===== src/rtl/uart_tx_buffered_if.sv =====
`default_nettype none
// ============================================================================
// Module   : uart_tx_buffered_if
// Purpose  : Host-side byte interface and status/serial signals of the
//            buffered UART transmitter.
// Revision : 1.0  initial release
// ============================================================================
interface uart_tx_buffered_if #(
  parameter int ADDR_WIDTH = 4
);
  logic [7:0]          data;
  logic                write;
  logic                full;
  logic                empty;
  logic [ADDR_WIDTH:0] count;
  logic                busy;
  logic                overflow;
  logic                tx_o;

  // Host side: supplies bytes, observes status and the serial line
  modport master (
    output data, write,
    input  full, empty, count, busy, overflow, tx_o
  );

  // Transmitter side
  modport slave (
    input  data, write,
    output full, empty, count, busy, overflow, tx_o
  );
endinterface
`default_nettype wire


===== src/rtl/uart_tx_buffered.sv =====
`default_nettype none
// ============================================================================
// Module   : uart_tx_buffered
// Purpose  : UART transmitter with an internal byte FIFO and baud counter.
//            Queued bytes are sent back-to-back, LSB first, start/stop framed.
//            Optional feature macro UART_TX_PARITY_EN adds an even-sense
//            parity bit (XOR of the byte) between data and stop (8E1);
//            without it the frame is 8N1.
// Revision : 1.0  initial release
// ============================================================================
module uart_tx_buffered #(
  parameter int CLKS_PER_BIT = 5208,
  parameter int FIFO_DEPTH   = 16,
  parameter int ADDR_WIDTH   = 4
) (
  input  logic               clk,
  input  logic               reset,
  uart_tx_buffered_if.slave  bus
);

  localparam int BAUD_W = (CLKS_PER_BIT > 2) ? $clog2(CLKS_PER_BIT) : 1;
  localparam logic [BAUD_W-1:0]     BAUD_LAST  = BAUD_W'(CLKS_PER_BIT - 1);
  localparam logic [ADDR_WIDTH:0]   COUNT_FULL = (ADDR_WIDTH+1)'(FIFO_DEPTH);

  typedef enum logic [2:0] {
    IDLE   = 3'd0,
    START  = 3'd1,
    DATA   = 3'd2,
`ifdef UART_TX_PARITY_EN
    PARITY = 3'd3,
`endif
    STOP   = 3'd4
  } state_t;

  // Registered state
  state_t                state_q, state_d;
  logic [BAUD_W-1:0]     baud_q, baud_d;
  logic [2:0]            bit_idx_q, bit_idx_d;
  logic [7:0]            shift_q, shift_d;
  logic                  tx_q, tx_d;
  logic [ADDR_WIDTH-1:0] wr_ptr_q, wr_ptr_d;
  logic [ADDR_WIDTH-1:0] rd_ptr_q, rd_ptr_d;
  logic [ADDR_WIDTH:0]   count_q, count_d;
  logic                  overflow_q, overflow_d;
`ifdef UART_TX_PARITY_EN
  logic                  parity_q, parity_d;
`endif

  logic [7:0]            mem_q [FIFO_DEPTH];

  logic                  full;
  logic                  empty;
  logic                  bit_done;
  logic                  push;
  logic                  pop;
  logic [7:0]            head;

  assign full  = (count_q == COUNT_FULL);
  assign empty = (count_q == '0);
  assign head  = mem_q[rd_ptr_q];

  // Next-state logic: FIFO bookkeeping, baud timing, frame sequencing and
  // the value tx_o will carry in the state being entered.
  always_comb begin
    state_d    = state_q;
    baud_d     = baud_q;
    bit_idx_d  = bit_idx_q;
    shift_d    = shift_q;
    wr_ptr_d   = wr_ptr_q;
    rd_ptr_d   = rd_ptr_q;
    count_d    = count_q;
    overflow_d = overflow_q;
`ifdef UART_TX_PARITY_EN
    parity_d   = parity_q;
`endif
    pop        = 1'b0;
    push       = 1'b0;
    tx_d       = 1'b1;

    bit_done = (state_q != IDLE) && (baud_q == BAUD_LAST);

    // Baud counter runs only while a frame is active
    if (state_q == IDLE || bit_done) begin
      baud_d = '0;
    end else begin
      baud_d = baud_q + BAUD_W'(1);
    end

    case (state_q)
      IDLE: begin
        if (!empty) begin
          pop     = 1'b1;
          shift_d = head;
`ifdef UART_TX_PARITY_EN
          parity_d = ^head;
`endif
          state_d = START;
        end
      end
      START: begin
        if (bit_done) begin
          state_d   = DATA;
          bit_idx_d = 3'd0;
        end
      end
      DATA: begin
        if (bit_done) begin
          if (bit_idx_q == 3'd7) begin
`ifdef UART_TX_PARITY_EN
            state_d = PARITY;
`else
            state_d = STOP;
`endif
          end else begin
            shift_d   = {1'b0, shift_q[7:1]};
            bit_idx_d = bit_idx_q + 3'd1;
          end
        end
      end
`ifdef UART_TX_PARITY_EN
      PARITY: begin
        if (bit_done) begin
          state_d = STOP;
        end
      end
`endif
      STOP: begin
        if (bit_done) begin
          // Chain straight into the next frame when data is waiting
          if (!empty) begin
            pop     = 1'b1;
            shift_d = head;
`ifdef UART_TX_PARITY_EN
            parity_d = ^head;
`endif
            state_d = START;
          end else begin
            state_d = IDLE;
          end
        end
      end
      default: begin
        state_d = IDLE;
      end
    endcase

    // A pop in the same cycle frees a slot, so a write while full still lands
    push = bus.write && (!full || pop);
    if (bus.write && full && !pop) begin
      overflow_d = 1'b1;
    end

    if (push) begin
      wr_ptr_d = wr_ptr_q + ADDR_WIDTH'(1);
    end
    if (pop) begin
      rd_ptr_d = rd_ptr_q + ADDR_WIDTH'(1);
    end

    case ({push, pop})
      2'b10:   count_d = count_q + (ADDR_WIDTH+1)'(1);
      2'b01:   count_d = count_q - (ADDR_WIDTH+1)'(1);
      default: count_d = count_q;
    endcase

    // Serial line value for the state about to be entered
    case (state_d)
      START:   tx_d = 1'b0;
      DATA:    tx_d = shift_d[0];
`ifdef UART_TX_PARITY_EN
      PARITY:  tx_d = parity_d;
`endif
      default: tx_d = 1'b1;
    endcase
  end

  // State registers; reset aborts any frame and discards queued bytes
  always_ff @(posedge clk) begin
    if (reset) begin
      state_q    <= IDLE;
      baud_q     <= '0;
      bit_idx_q  <= 3'd0;
      shift_q    <= 8'h00;
      tx_q       <= 1'b1;
      wr_ptr_q   <= '0;
      rd_ptr_q   <= '0;
      count_q    <= '0;
      overflow_q <= 1'b0;
`ifdef UART_TX_PARITY_EN
      parity_q   <= 1'b0;
`endif
    end else begin
      state_q    <= state_d;
      baud_q     <= baud_d;
      bit_idx_q  <= bit_idx_d;
      shift_q    <= shift_d;
      tx_q       <= tx_d;
      wr_ptr_q   <= wr_ptr_d;
      rd_ptr_q   <= rd_ptr_d;
      count_q    <= count_d;
      overflow_q <= overflow_d;
`ifdef UART_TX_PARITY_EN
      parity_q   <= parity_d;
`endif
    end
  end

  // FIFO storage; contents need no reset since the pointers define validity
  always_ff @(posedge clk) begin
    if (!reset && push) begin
      mem_q[wr_ptr_q] <= bus.data;
    end
  end

  assign bus.full     = full;
  assign bus.empty    = empty;
  assign bus.count    = count_q;
  assign bus.busy     = (state_q != IDLE);
  assign bus.overflow = overflow_q;
  assign bus.tx_o     = tx_q;

endmodule
`default_nettype wire


===== src/flat_wrapper.sv =====
// flat-port wrapper written by rule: the top's interface ports become plain ports
module uart_tx_buffered_flat 
#(
  parameter int CLKS_PER_BIT = 5208,
  parameter int FIFO_DEPTH   = 16,
  parameter int ADDR_WIDTH   = 4
)
  (clk, reset, bus_data, bus_write, bus_full, bus_empty, bus_count, bus_busy, bus_overflow, bus_tx_o);
  uart_tx_buffered_if #(.ADDR_WIDTH(ADDR_WIDTH)) bus_i ();
  input  logic clk;
  input  logic reset;
  input wire logic [$bits(bus_i.data)-1:0] bus_data;
  input wire logic [$bits(bus_i.write)-1:0] bus_write;
  output wire logic [$bits(bus_i.full)-1:0] bus_full;
  output wire logic [$bits(bus_i.empty)-1:0] bus_empty;
  output wire logic [$bits(bus_i.count)-1:0] bus_count;
  output wire logic [$bits(bus_i.busy)-1:0] bus_busy;
  output wire logic [$bits(bus_i.overflow)-1:0] bus_overflow;
  output wire logic [$bits(bus_i.tx_o)-1:0] bus_tx_o;
  assign bus_i.data = bus_data;
  assign bus_i.write = bus_write;
  assign bus_full = bus_i.full;
  assign bus_empty = bus_i.empty;
  assign bus_count = bus_i.count;
  assign bus_busy = bus_i.busy;
  assign bus_overflow = bus_i.overflow;
  assign bus_tx_o = bus_i.tx_o;
  uart_tx_buffered #(.CLKS_PER_BIT(CLKS_PER_BIT), .FIFO_DEPTH(FIFO_DEPTH), .ADDR_WIDTH(ADDR_WIDTH)) u_core (.clk(clk), .reset(reset), .bus(bus_i));
endmodule

===== config.mk =====
export PLATFORM = asap7
export DESIGN_NAME = uart_tx_buffered_flat
export DESIGN_NICKNAME = d
export VERILOG_FILES = /design/src/rtl/uart_tx_buffered_if.sv /design/src/rtl/uart_tx_buffered.sv /design/src/flat_wrapper.sv
export SDC_FILE = /design/constraint.sdc
export NUM_CORES = 1
export LEC_CHECK = 0
export BUFFER_PORTS_ARGS = -buffer_cell BUFx2_ASAP7_75t_R
export CAP_MARGIN = 20
export CELL_PAD_IN_SITES_DETAIL_PLACEMENT = 0
export CELL_PAD_IN_SITES_GLOBAL_PLACEMENT = 1
export CORE_UTILIZATION = 35
export CORNER = TC
export DETAILED_ROUTE_END_ITERATION = 6
export GPL_ROUTABILITY_DRIVEN = 0
export GPL_TIMING_DRIVEN = 0
export PLACE_DENSITY_LB_ADDON = 0.1
export SETUP_SLACK_MARGIN = 50.0
export SYNTH_ARGS = -nofsm -noshare
export SYNTH_HDL_FRONTEND = slang
export SYNTH_SLANG_ARGS = --single-unit

===== constraint.sdc =====
# times in ps, capacitances in fF
create_clock -name clk -period 699 [get_ports clk]
set_clock_uncertainty 15 [all_clocks]
set_input_delay 104.85 -clock clk [delete_from_list [all_inputs] [get_ports clk]]
set_output_delay 104.85 -clock clk [all_outputs]
set_load 3 [all_outputs]

---- After elaboration in Yosys (flattened, before gate mapping) ----
Memories as Yosys holds them, arrays and structs flattened. A register that Yosys moved wholly into a read port is not among the register bits.
Cells that the tools add are included.
W data, S select, Z words.
operators by class
  add/sub/neg operators ................... 6
  muxes and demuxes ....................... 25
  bitwise gates (word level) .............. 0
  equality and inequality tests ........... 14
  $lt $le $gt $ge ......................... 0
  shift-type cells ........................ 0
  reduce and logical (&&, ||, !) cells .... 19
  multipliers ............................. 0
  divide/modulo/power cells ............... 0
operators by type and width
  operator                 count
  $mux W8                  4
  $mux W3                  8
  $pmux W8 S3              1
  $add A13 B1 Y13 const B  1
  $eq A13 B13 Y1 const B   1
  $pmux W3 S4              1
  $pmux W5 S2              1
  $add A4 B1 Y4 const B    2
  $mux W4                  2
  $reduce_and A4 Y1        2
  $eq A3 B1 Y1 const B     2
  $eq A3 B2 Y1 const B     2
  $eq A3 B3 Y1 const B     2
  $ne A2 B1 Y1 const B     3
  $pmux W3 S2              1
  $reduce_bool A3 Y1       2
  $add A5 B1 Y5 const B    1
  $eq A5 B5 Y1 const B     1
  $logic_and A1 B1 Y1      5
  $logic_not A5 Y1         1
  $mux W1                  5
  $sub A5 B1 Y5 const B    1
  $pmux W1 S2              2
  $reduce_bool A2 Y1       2
  8 further kinds          11
storage, ports and cells
  logic and storage cells ................. 75
  ROM bits ................................ 0
  flip-flop bits (word level) ............. 42
  memories ................................ 1
  latch bits .............................. 0
  bits in writable memories ............... 128
memory list
  memory        words  width  rd ports  clocked after Yosys merged registers in  write ports  line                    source
  u_core.mem_q  16     8      1         1                                        1            uart_tx_buffered.sv:49  logic [7:0] mem_q [FIFO_DEPTH];

---- Longest topological paths before layout ----
Gate-level depths: netlist of run 1.
  depth in word-level cells ............... 9
  depth in mapped cells ................... 12

---- Least setup slack after synthesis of run 1 ----
No wires, ideal clock.
  path type ............................... reg-to-reg
  start ................................... register u_core.baud_q[0]
  end ..................................... register u_core.count_q[3] (netlist: u_core.bus.count[3])
  arrival ................................. 397.1 ps
  slack ................................... 267.5 ps
  cell stages (with the launch flop) ...... 13
  setup time .............................. 19.4 ps
  period minus slack after synthesis ...... 431.5 ps
  buffers on the path ..................... 1
  cells stage by stage .................... DFFHQNx1 > OR4x1 > NOR3x2 > AO21x2 > AND4x1 > BUFx2 > FAx1 > INVx1 > FAx1 > OR3x1 > AO31x2 > NAND2x1 > AO21x1
between the ends
  longest elaborated chain between the ends .. 8
  elaborated cells on any way between the ends .. 10
ends and longest elaborated chain
  what                                                      line                     source
  start, declared                                           uart_tx_buffered.sv:37   logic [BAUD_W-1:0] baud_q, baud_d;
  start signal, assigned                                    uart_tx_buffered.sv:194  baud_q <= baud_d;
  $eq A13 B13 Y1 *                                          uart_tx_buffered.sv:80   bit_done = (state_q != IDLE) && (baud_q == BAUD_LAST);
  $logic_and A1 B1 Y1 *                                     uart_tx_buffered.sv:80
  $mux W1 *                                                 uart_tx_buffered.sv:128  if (bit_done) begin
  $pmux W1 S2 *                                             uart_tx_buffered.sv:89   case (state_q)
  $logic_or A1 B1 Y1                                        uart_tx_buffered.sv:148  push = bus.write && (!full || pop);
  $logic_and A1 B1 Y1                                       uart_tx_buffered.sv:148
  $eq A2 B1 Y1 / $eq A2 B2 Y1 (equally long branches)       uart_tx_buffered.sv:160  case ({push, pop})
  $pmux W5 S2 / $reduce_bool A2 Y1 (equally long branches)  --
  end signal, assigned                                      uart_tx_buffered.sv:200  count_q <= count_d;
  end, declared                                             uart_tx_buffered.sv:43   logic [ADDR_WIDTH:0] count_q, count_d;
Mark *: on every way between the ends. The rest lies on a longest branch, timed or not.
A chain may end at the register's enable or synchronous reset.

---- Worst setup path after layout of run 1 ----
Same ends and word-level chain as after synthesis.

==> results of run 1 <==
-- path summary, 6_finish.rpt --
check                      start             endpoint  slack, ps  cells past startpoint
max             u_core.baud_q[0]  u_core.bus.count[3]        231                     12
min                        reset    u_core.state_q[0]         32                      3
max reg2reg     u_core.baud_q[0]  u_core.bus.count[3]        231                     12
min reg2reg  u_core.bit_idx_q[2]  u_core.bit_idx_q[2]         45                      1
-- cell usage after synthesis --
master	instances
XNOR2x1	1
AND4x1	134
AO31x2	1
NOR2x1	7
FAx1	2
BUFx6f	2
AND2x2	54
AOI211x1	7
NOR3x2	1
AND5x2	1
OR2x2	7
OR4x1	9
NAND2x1	55
AND3x1	30
OA211x2	27
OR3x1	33
AO21x1	136
INVx1	163
BUFx3	3
DFFHQNx1	174
XOR2x2	3
OAI21x1	9
AO221x1	12
AOI21x1	9
BUFx4f	7
BUFx2	65
AO21x2	43
OR4x2	3
OR5x1	3
AO32x1	2
AOI221x1	1
OA21x2	21
OA22x2	18
OA31x2	2
AO22x1	1
-- cell type report --
class / instances / area share
inverter: 163 / 0.0513
sequential: 174 / 0.365
tap: 140 / 0.0294
timing repair buffer: 19 / 0.00997
buffer: 77 / 0.0440
clock buffer: 27 / 0.0385
multi-input combinational: 632 / 0.459
clock inverter: 4 / 0.00283
-- stage by stage --
| step | util | instances | power, W |
|---|---|---|---|
| final | 0.386 | 1236 | 0.00104 |
| after CTS | 0.386 | 1236 | 0.00104 |
| after detailed placement | 0.370 | 1205 | 0.000770 |
| after floorplan | - | 1046 | 0.000701 |
| after global placement | 0.370 | 1205 | 0.000772 |
| after global routing | 0.386 | 1236 | 0.00107 |
-- critical path, cell delays in order (launching register included) --
cell and delay [ps]:
DFFHQNx1 71, OR4x1 55, NOR3x2 24, AO21x2 39
AND4x1 34, BUFx2 37, FAx1 31, INVx1 24
FAx1 28, OR3x1 37, AO31x2 24, AND4x1 18
AO21x1 22
-- report_power, final --
| group | switching, W | internal [W] | leakage, nW |
|---|---|---|---|
| Sequential | 0.0000215 | 0.000359 | 38.5 |
| Clock | 0.000116 | 0.000160 | 8.42 |
| Combinational | 0.000199 | 0.000180 | 84.6 |
-- flip-flops by register name, summed over array words and instances, names as in the netlist, named ones only --
name	flops
u_core.bit_idx_q	3
u_core.shift_q	8
u_core.rd_ptr_q	4
u_core.bus.count	5
u_core.bus.tx_o	1
u_core.bus.overflow	1
u_core.state_q	3
u_core.wr_ptr_q	4
u_core.baud_q	13
u_core.mem_q	128
-- cells by family (layout without fill, tap and decap cells) --
group / after synthesis / in the layout
and+or+nand+nor: 337 / 337
AOI/OAI and AO/OA: 289 / 289
DFF: 174 / 174
buffers and inverters: 240 / 290
adders and majority gates: 2 / 2
xor gates and xnor gates: 4 / 4
-- metal layers --
metal / global-route usage / wire length, um
M7: 0 / 0
M6: 0 / 0
M5: 0.0191 / 61
M4: 0.0183 / 175
M3: 0.182 / 1660
M2: 0.234 / 1610
==> out/metrics.yaml, run 1 <==
die:
  fp-row-count: 70
  start_util: 0.354
  die-area_um2: 445
  io_pins: 21
  die_h_um: 21.1
  coreArea_um2: 360
  die_x_um: 21.1
setup_path:
  path_class: "flop to flop"
  cp.arrival_ps: 533
  endpoint_kind: "flop"
  cp.required_ps: 764
  start_kind: "flop"
  crit_fanout: 8
place:
  dpl.hpwl_um: 2530
  dpl_cell_area_um2: 133
  place_ws_ps: 238
  portBuffers: 19
synth:
  synth_compound_area_frac: 0.239
  synth_top_area_frac: 0.397
  synth_area_um2: 128
  synth_cell_types: 35
  yosys_warnings: 1
  synth_comb_area_leader: "simple AND/OR/NAND/NOR gates"
  syn-instance-count: 1046
  synth_fa_ha_area_frac: 0.00320
  yosys-top-cells-area: "DFFHQNx1 (40%), AND4x1 (11%), AO21x1 (9.3%)"
  syn_nets: 1059
  synthSimpleGateAreaFrac: 0.252
  synth_top_cell_by_area: "DFFHQNx1"
  ys_ff_latch: 174
  synth_xor_area_frac: 0.00514
  synth-seq-area-share: 0.397
  avgSynthCellArea_um2: 0.122
power_and_ir_drop:
  power_density_nw_per_um2: 7450
  ir_drop_v: 0.00201
  p_leak_nw: 132
outcome:
  status: "completed"
timing:
  setup_ws_ps: 231
  slew_headroom: 0.753
  setup-violations-final: 0
  fmax_ghz: 2.14
  hold-worst-slack_ps: 31.8
  final-hold-violation-count: 0
  rsz0062_at_grt: "no"
  fin_crit_sh: 0.670
  final_max_slew_viol_count: 0
  tightest_slew_ps: 79.0
  post-route-min-period_ps: 468
  finalSetupTns_ps: 0
detailed_routing:
  drtIter0Drc: 216
  ant_nets: 0
  wl_per_cell_um: 2.83
  route.detailed.drc: 0
  wl_um: 3500
  via_per_inst: 7.67
  vias: 9482
  first_pass_iters: 4
clocking:
  cts_hold_buf: 0
  cts.clk_slew.worst_paths_ps: 18
  cts_max_path_buffers: 2
  cts_inserted_buffers: 17
  h-tree-depth: 4
  clk_latency_ps: 88
  cts_tree: "done"
  cts_setup_buffers: 0
  ctsResizeCount: 0
  clkSinkCount: 174
  cts-root-buf: "BUFx4"
final_layout:
  nNetsFinal: 1097
  multiInputGateArea_um2: 63.7
  synthToLayoutAreaGrowth_pct: 8.78
  regArea_um2: 50.7
  n_fill_cell: 1890
  mostFrequentLayoutCell: "DFFHQNx1"
  layout_common_cells: "DFFHQNx1 (174), INVx1 (163), AO21x1 (136)"
  final_layout_size_suffix_gt1_frac: 0.281
  diodes: 0
  final_area_um2: 139
global_route:
  grt.total_usage: 0.0931
  overflow: 0
  grt_max_degree: 17
  grt_pass1_wl_um: 5040
  grt_pass1_vias: 8310
run:
  cap_violations: 0
min_path:
  hold_class: "input pin to flop"
(Power assumes the default switching activity.)
==> run 2, diff against run 1 <==
==> constraint.sdc (replaced) <==
# times in ps, capacitances in fF
create_clock -name clk -period 470 [get_ports clk]
set_clock_uncertainty 15 [all_clocks]
set_input_delay 70.5 -clock clk [delete_from_list [all_inputs] [get_ports clk]]
set_output_delay 70.5 -clock clk [all_outputs]
set_load 3 [all_outputs]
==> run 2 against run 1 <==
  * Clock power up 54%
  * Non-clock buffer count grew 9
  * Total power increased by 51%
  * Die area unchanged
  * Cell count is 0.65% higher
  * Setup slack got worse by 170 ps
  * Hold slack got worse by 23 ps
  * Critical endpoint unchanged
==> out/metrics.yaml, run 2 (synthesis results as in run 1) <==
outcome:
  status: "completed"  # unchanged
detailed_routing:
  ant_nets: 0  # unchanged
  wl_m3_um: 1680  # was 1660 um
  wl_um: 3510  # was 3500 um
  first_pass_iters: 4  # unchanged
  drtIter0Drc: 179  # was 216
  wl_per_cell_um: 2.82  # was 2.83 um
  vias: 9491  # was 9482
  wirelength_m2_um: 1620  # was 1610 um
  wl_m4_um: 170  # was 175 um
  route.detailed.drc: 0  # unchanged
  via_per_inst: 7.63  # was 7.67
timing:
  rsz0062_at_grt: "no"  # unchanged
  finalSetupTns_ps: 0  # unchanged
  final_max_slew_viol_count: 0  # unchanged
  post-route-min-period_ps: 406  # was 468 ps
  setup-violations-final: 0  # unchanged
  slew_headroom: 0.751  # was 0.753
  hold-worst-slack_ps: 8.40  # was 31.8 ps
  final-hold-violation-count: 0  # unchanged
  fmax_ghz: 2.46  # was 2.14 GHz
  tightest_slew_ps: 79.6  # was 79.0 ps
  fin_crit_sh: 0.864  # was 0.670
die:
  die_x_um: 21.1  # unchanged
  fp-row-count: 70  # unchanged
  coreArea_um2: 360  # unchanged
  die_h_um: 21.1  # unchanged
  io_pins: 21  # unchanged
  die-area_um2: 445  # unchanged
  start_util: 0.354  # unchanged
setup_path:
  cp.required_ps: 536  # was 764 ps
  cp_slowest_cell: "DFFHQNx1"  # unchanged
  cp_top_family: "simple AND/OR/NAND/NOR gates"  # unchanged
  reg2regPathDepth: 12  # unchanged
  path_class: "flop to flop"  # unchanged
  r2r_slack_ps: 64  # was 231 ps
  start_kind: "flop"  # unchanged
  path_buf_inv: 2  # unchanged
  r2r_end: "u_core.bus.count[3]"  # unchanged
  endpoint_kind: "flop"  # unchanged
  crit_fanout: 4  # was 8
  cpPeakStageDelay_ps: 64  # was 71 ps
  cp.arrival_ps: 472  # was 533 ps
  timing.rr.start: "u_core.baud_q[2]"  # was u_core.baud_q[0]
  crit_chain: "OR4x1 -> NOR3x2 -> AO21x2 -> AND4x1 -> BUFx6f -> FAx1 -> INVx1 -> FAx1 -> OR3x1 -> AO31x2 -> AND4x1 -> AO21x1"  # was OR4x1 -> NOR3x2 -> AO21x2 -> AND4x1 -> BUFx2 -> FAx1 -> INVx1 -> FAx1 -> OR3x1 -> AO31x2 -> AND4x1 -> AO21x1
power_and_ir_drop:
  power_density_nw_per_um2: 11100  # was 7450 nW/um2
  p_leak_nw: 134  # was 132 nW
  ir_drop_v: 0.00322  # was 0.00201 V
  p_int_w: 0.00107  # was 0.000699 W
  pwr-share-comb: 0.365  # was 0.366
  seq_power_share: 0.362  # was 0.367
  clkPwrFrac: 0.273  # was 0.267
  swShare: 0.316  # was 0.325
  fin_total_pwr_w: 0.00156  # was 0.00104 W
  p_sw_w: 0.000493  # was 0.000336 W
global_route:
  overflow: 0  # unchanged
  grt_pass1_vias: 8555  # was 8310
  grt_max_degree: 17  # unchanged
  grt.total_usage: 0.0942  # was 0.0931
  grt_pass1_wl_um: 5130  # was 5040 um
run:
  cap_violations: 0  # unchanged
clocking:
  clkSinkCount: 174  # unchanged
  cts.clk_slew.worst_paths_ps: 19  # was 18 ps
  cts-root-buf: "BUFx4"  # unchanged
  h-tree-depth: 4  # unchanged
  cts_max_path_buffers: 2  # unchanged
  clk_latency_ps: 89  # was 88 ps
  cts_inserted_buffers: 17  # unchanged
  cts_tree: "done"  # unchanged
final_layout:
  reg_top3: "u_core.mem_q x128, u_core.baud_q x13, u_core.shift_q x8"  # unchanged
  instances_no_fill: 1244  # was 1236
  nNetsFinal: 1106  # was 1097
  diodes: 0  # unchanged
  largest_reg_flops: 128  # unchanged
  mostFrequentLayoutCell: "DFFHQNx1"  # unchanged
  final_layout_size_suffix_gt1_frac: 0.288  # was 0.281
  layout_common_cells: "DFFHQNx1 (174), INVx1 (163), AO21x1 (136)"  # unchanged
  n_fill_cell: 1892  # was 1890
  synthToLayoutAreaGrowth_pct: 9.68  # was 8.78%
  regArea_um2: 50.7  # unchanged
  final_area_um2: 140  # was 139 um2
  top_register: "u_core.mem_q"  # unchanged
  multiInputGateArea_um2: 63.8  # was 63.7 um2
place:
  place_inst: 1205  # unchanged
  dpl.hpwl_um: 2540  # was 2530 um
  dpl_cell_area_um2: 133  # about the same
  portBuffers: 19  # unchanged
min_path:
  hold_class: "input pin to flop"  # unchanged
  holdPathEnd: "u_core.mem_q[1][7]"  # was u_core.state_q[0]
  min_from: "bus_data[7]"  # was reset
  hold_depth: 3  # unchanged
[run 2: cell types whose count changed in the layout (fill, tap and decap cells not counted), sizes merged]
cell and change:
INV -4, BUF +12
[run 2: worst register-to-register path, stage by stage, from the launching register on]
cell      delay (ps)
DFFHQNx1          64
OR4x1             52
NOR3x2            19
AO21x2            26
AND4x1            35
BUFx6f            20
FAx1              20
INVx1             22
FAx1              27
OR3x1             36
AO31x2            24
AND4x1            18
AO21x1            22
[run 2: worst max path at each step]
stage,slack (ps),endpoint,cells after the start,startpoint
finish,64,u_core.bus.count[3],12,u_core.baud_q[2]
global route,50,u_core.bus.count[3],12,u_core.baud_q[2]
global placement,26,u_core.bus.count[3],12,u_core.baud_q[0]
CTS,54,u_core.bus.count[3],12,u_core.baud_q[2]
detailed placement,27,u_core.bus.count[3],12,u_core.baud_q[0]
floorplan,52,u_core.bus.count[3],12,u_core.baud_q[0]
[run 2: metrics by stage]
stage	worst slack [ps]	util
global route	50.4	0.389
detailed placement	27.2	0.370
CTS	53.5	0.388
global placement	25.8	0.370
finish	63.8	0.389
floorplan	52.2	-
[run 2: cell type report]
class	count	share of cell area
Tap cell	140	0.0291
Sequential cell	174	0.362
Clock buffer	30	0.0427
Multi-Input combinational cell	632	0.456
Buffer	77	0.0441
Inverter	163	0.0509
Timing Repair Buffer	28	0.0154
[run 2: layer usage]
layer | vias to the layer above | part of all wire | track usage
M1 | 3737 | - | -
M2 | 5368 | 0.46 | 0.236
M3 | 343 | 0.48 | 0.185
M4 | 43 | 0.048 | 0.0225
M5 | 0 | 0.011 | 0.0141
M6 | 0 | 0 | 0
M7 | - | 0 | 0
[run 2: repair_timing]
item                                    CTS  global route
hold buffers                              1             0
endpoints found under the setup margin    2             2
pin swaps                                 4             4
setup buffers                             7             1
gates resized for setup                   1             1
endpoints found under the hold margin     1             0
[run 2: power by group through the flow]
stage | clock network (W) | registers, W | logic [W]
2_1_floorplan | 0 | 0.000578 | 0.000467
3_3_place_gp | 0 | 0.000583 | 0.000564
3_5_place_dp | 0 | 0.000583 | 0.000564
4_1_cts | 0.000431 | 0.000566 | 0.000571
5_1_grt | 0.000443 | 0.000568 | 0.000598
6_report | 0.000426 | 0.000566 | 0.000569
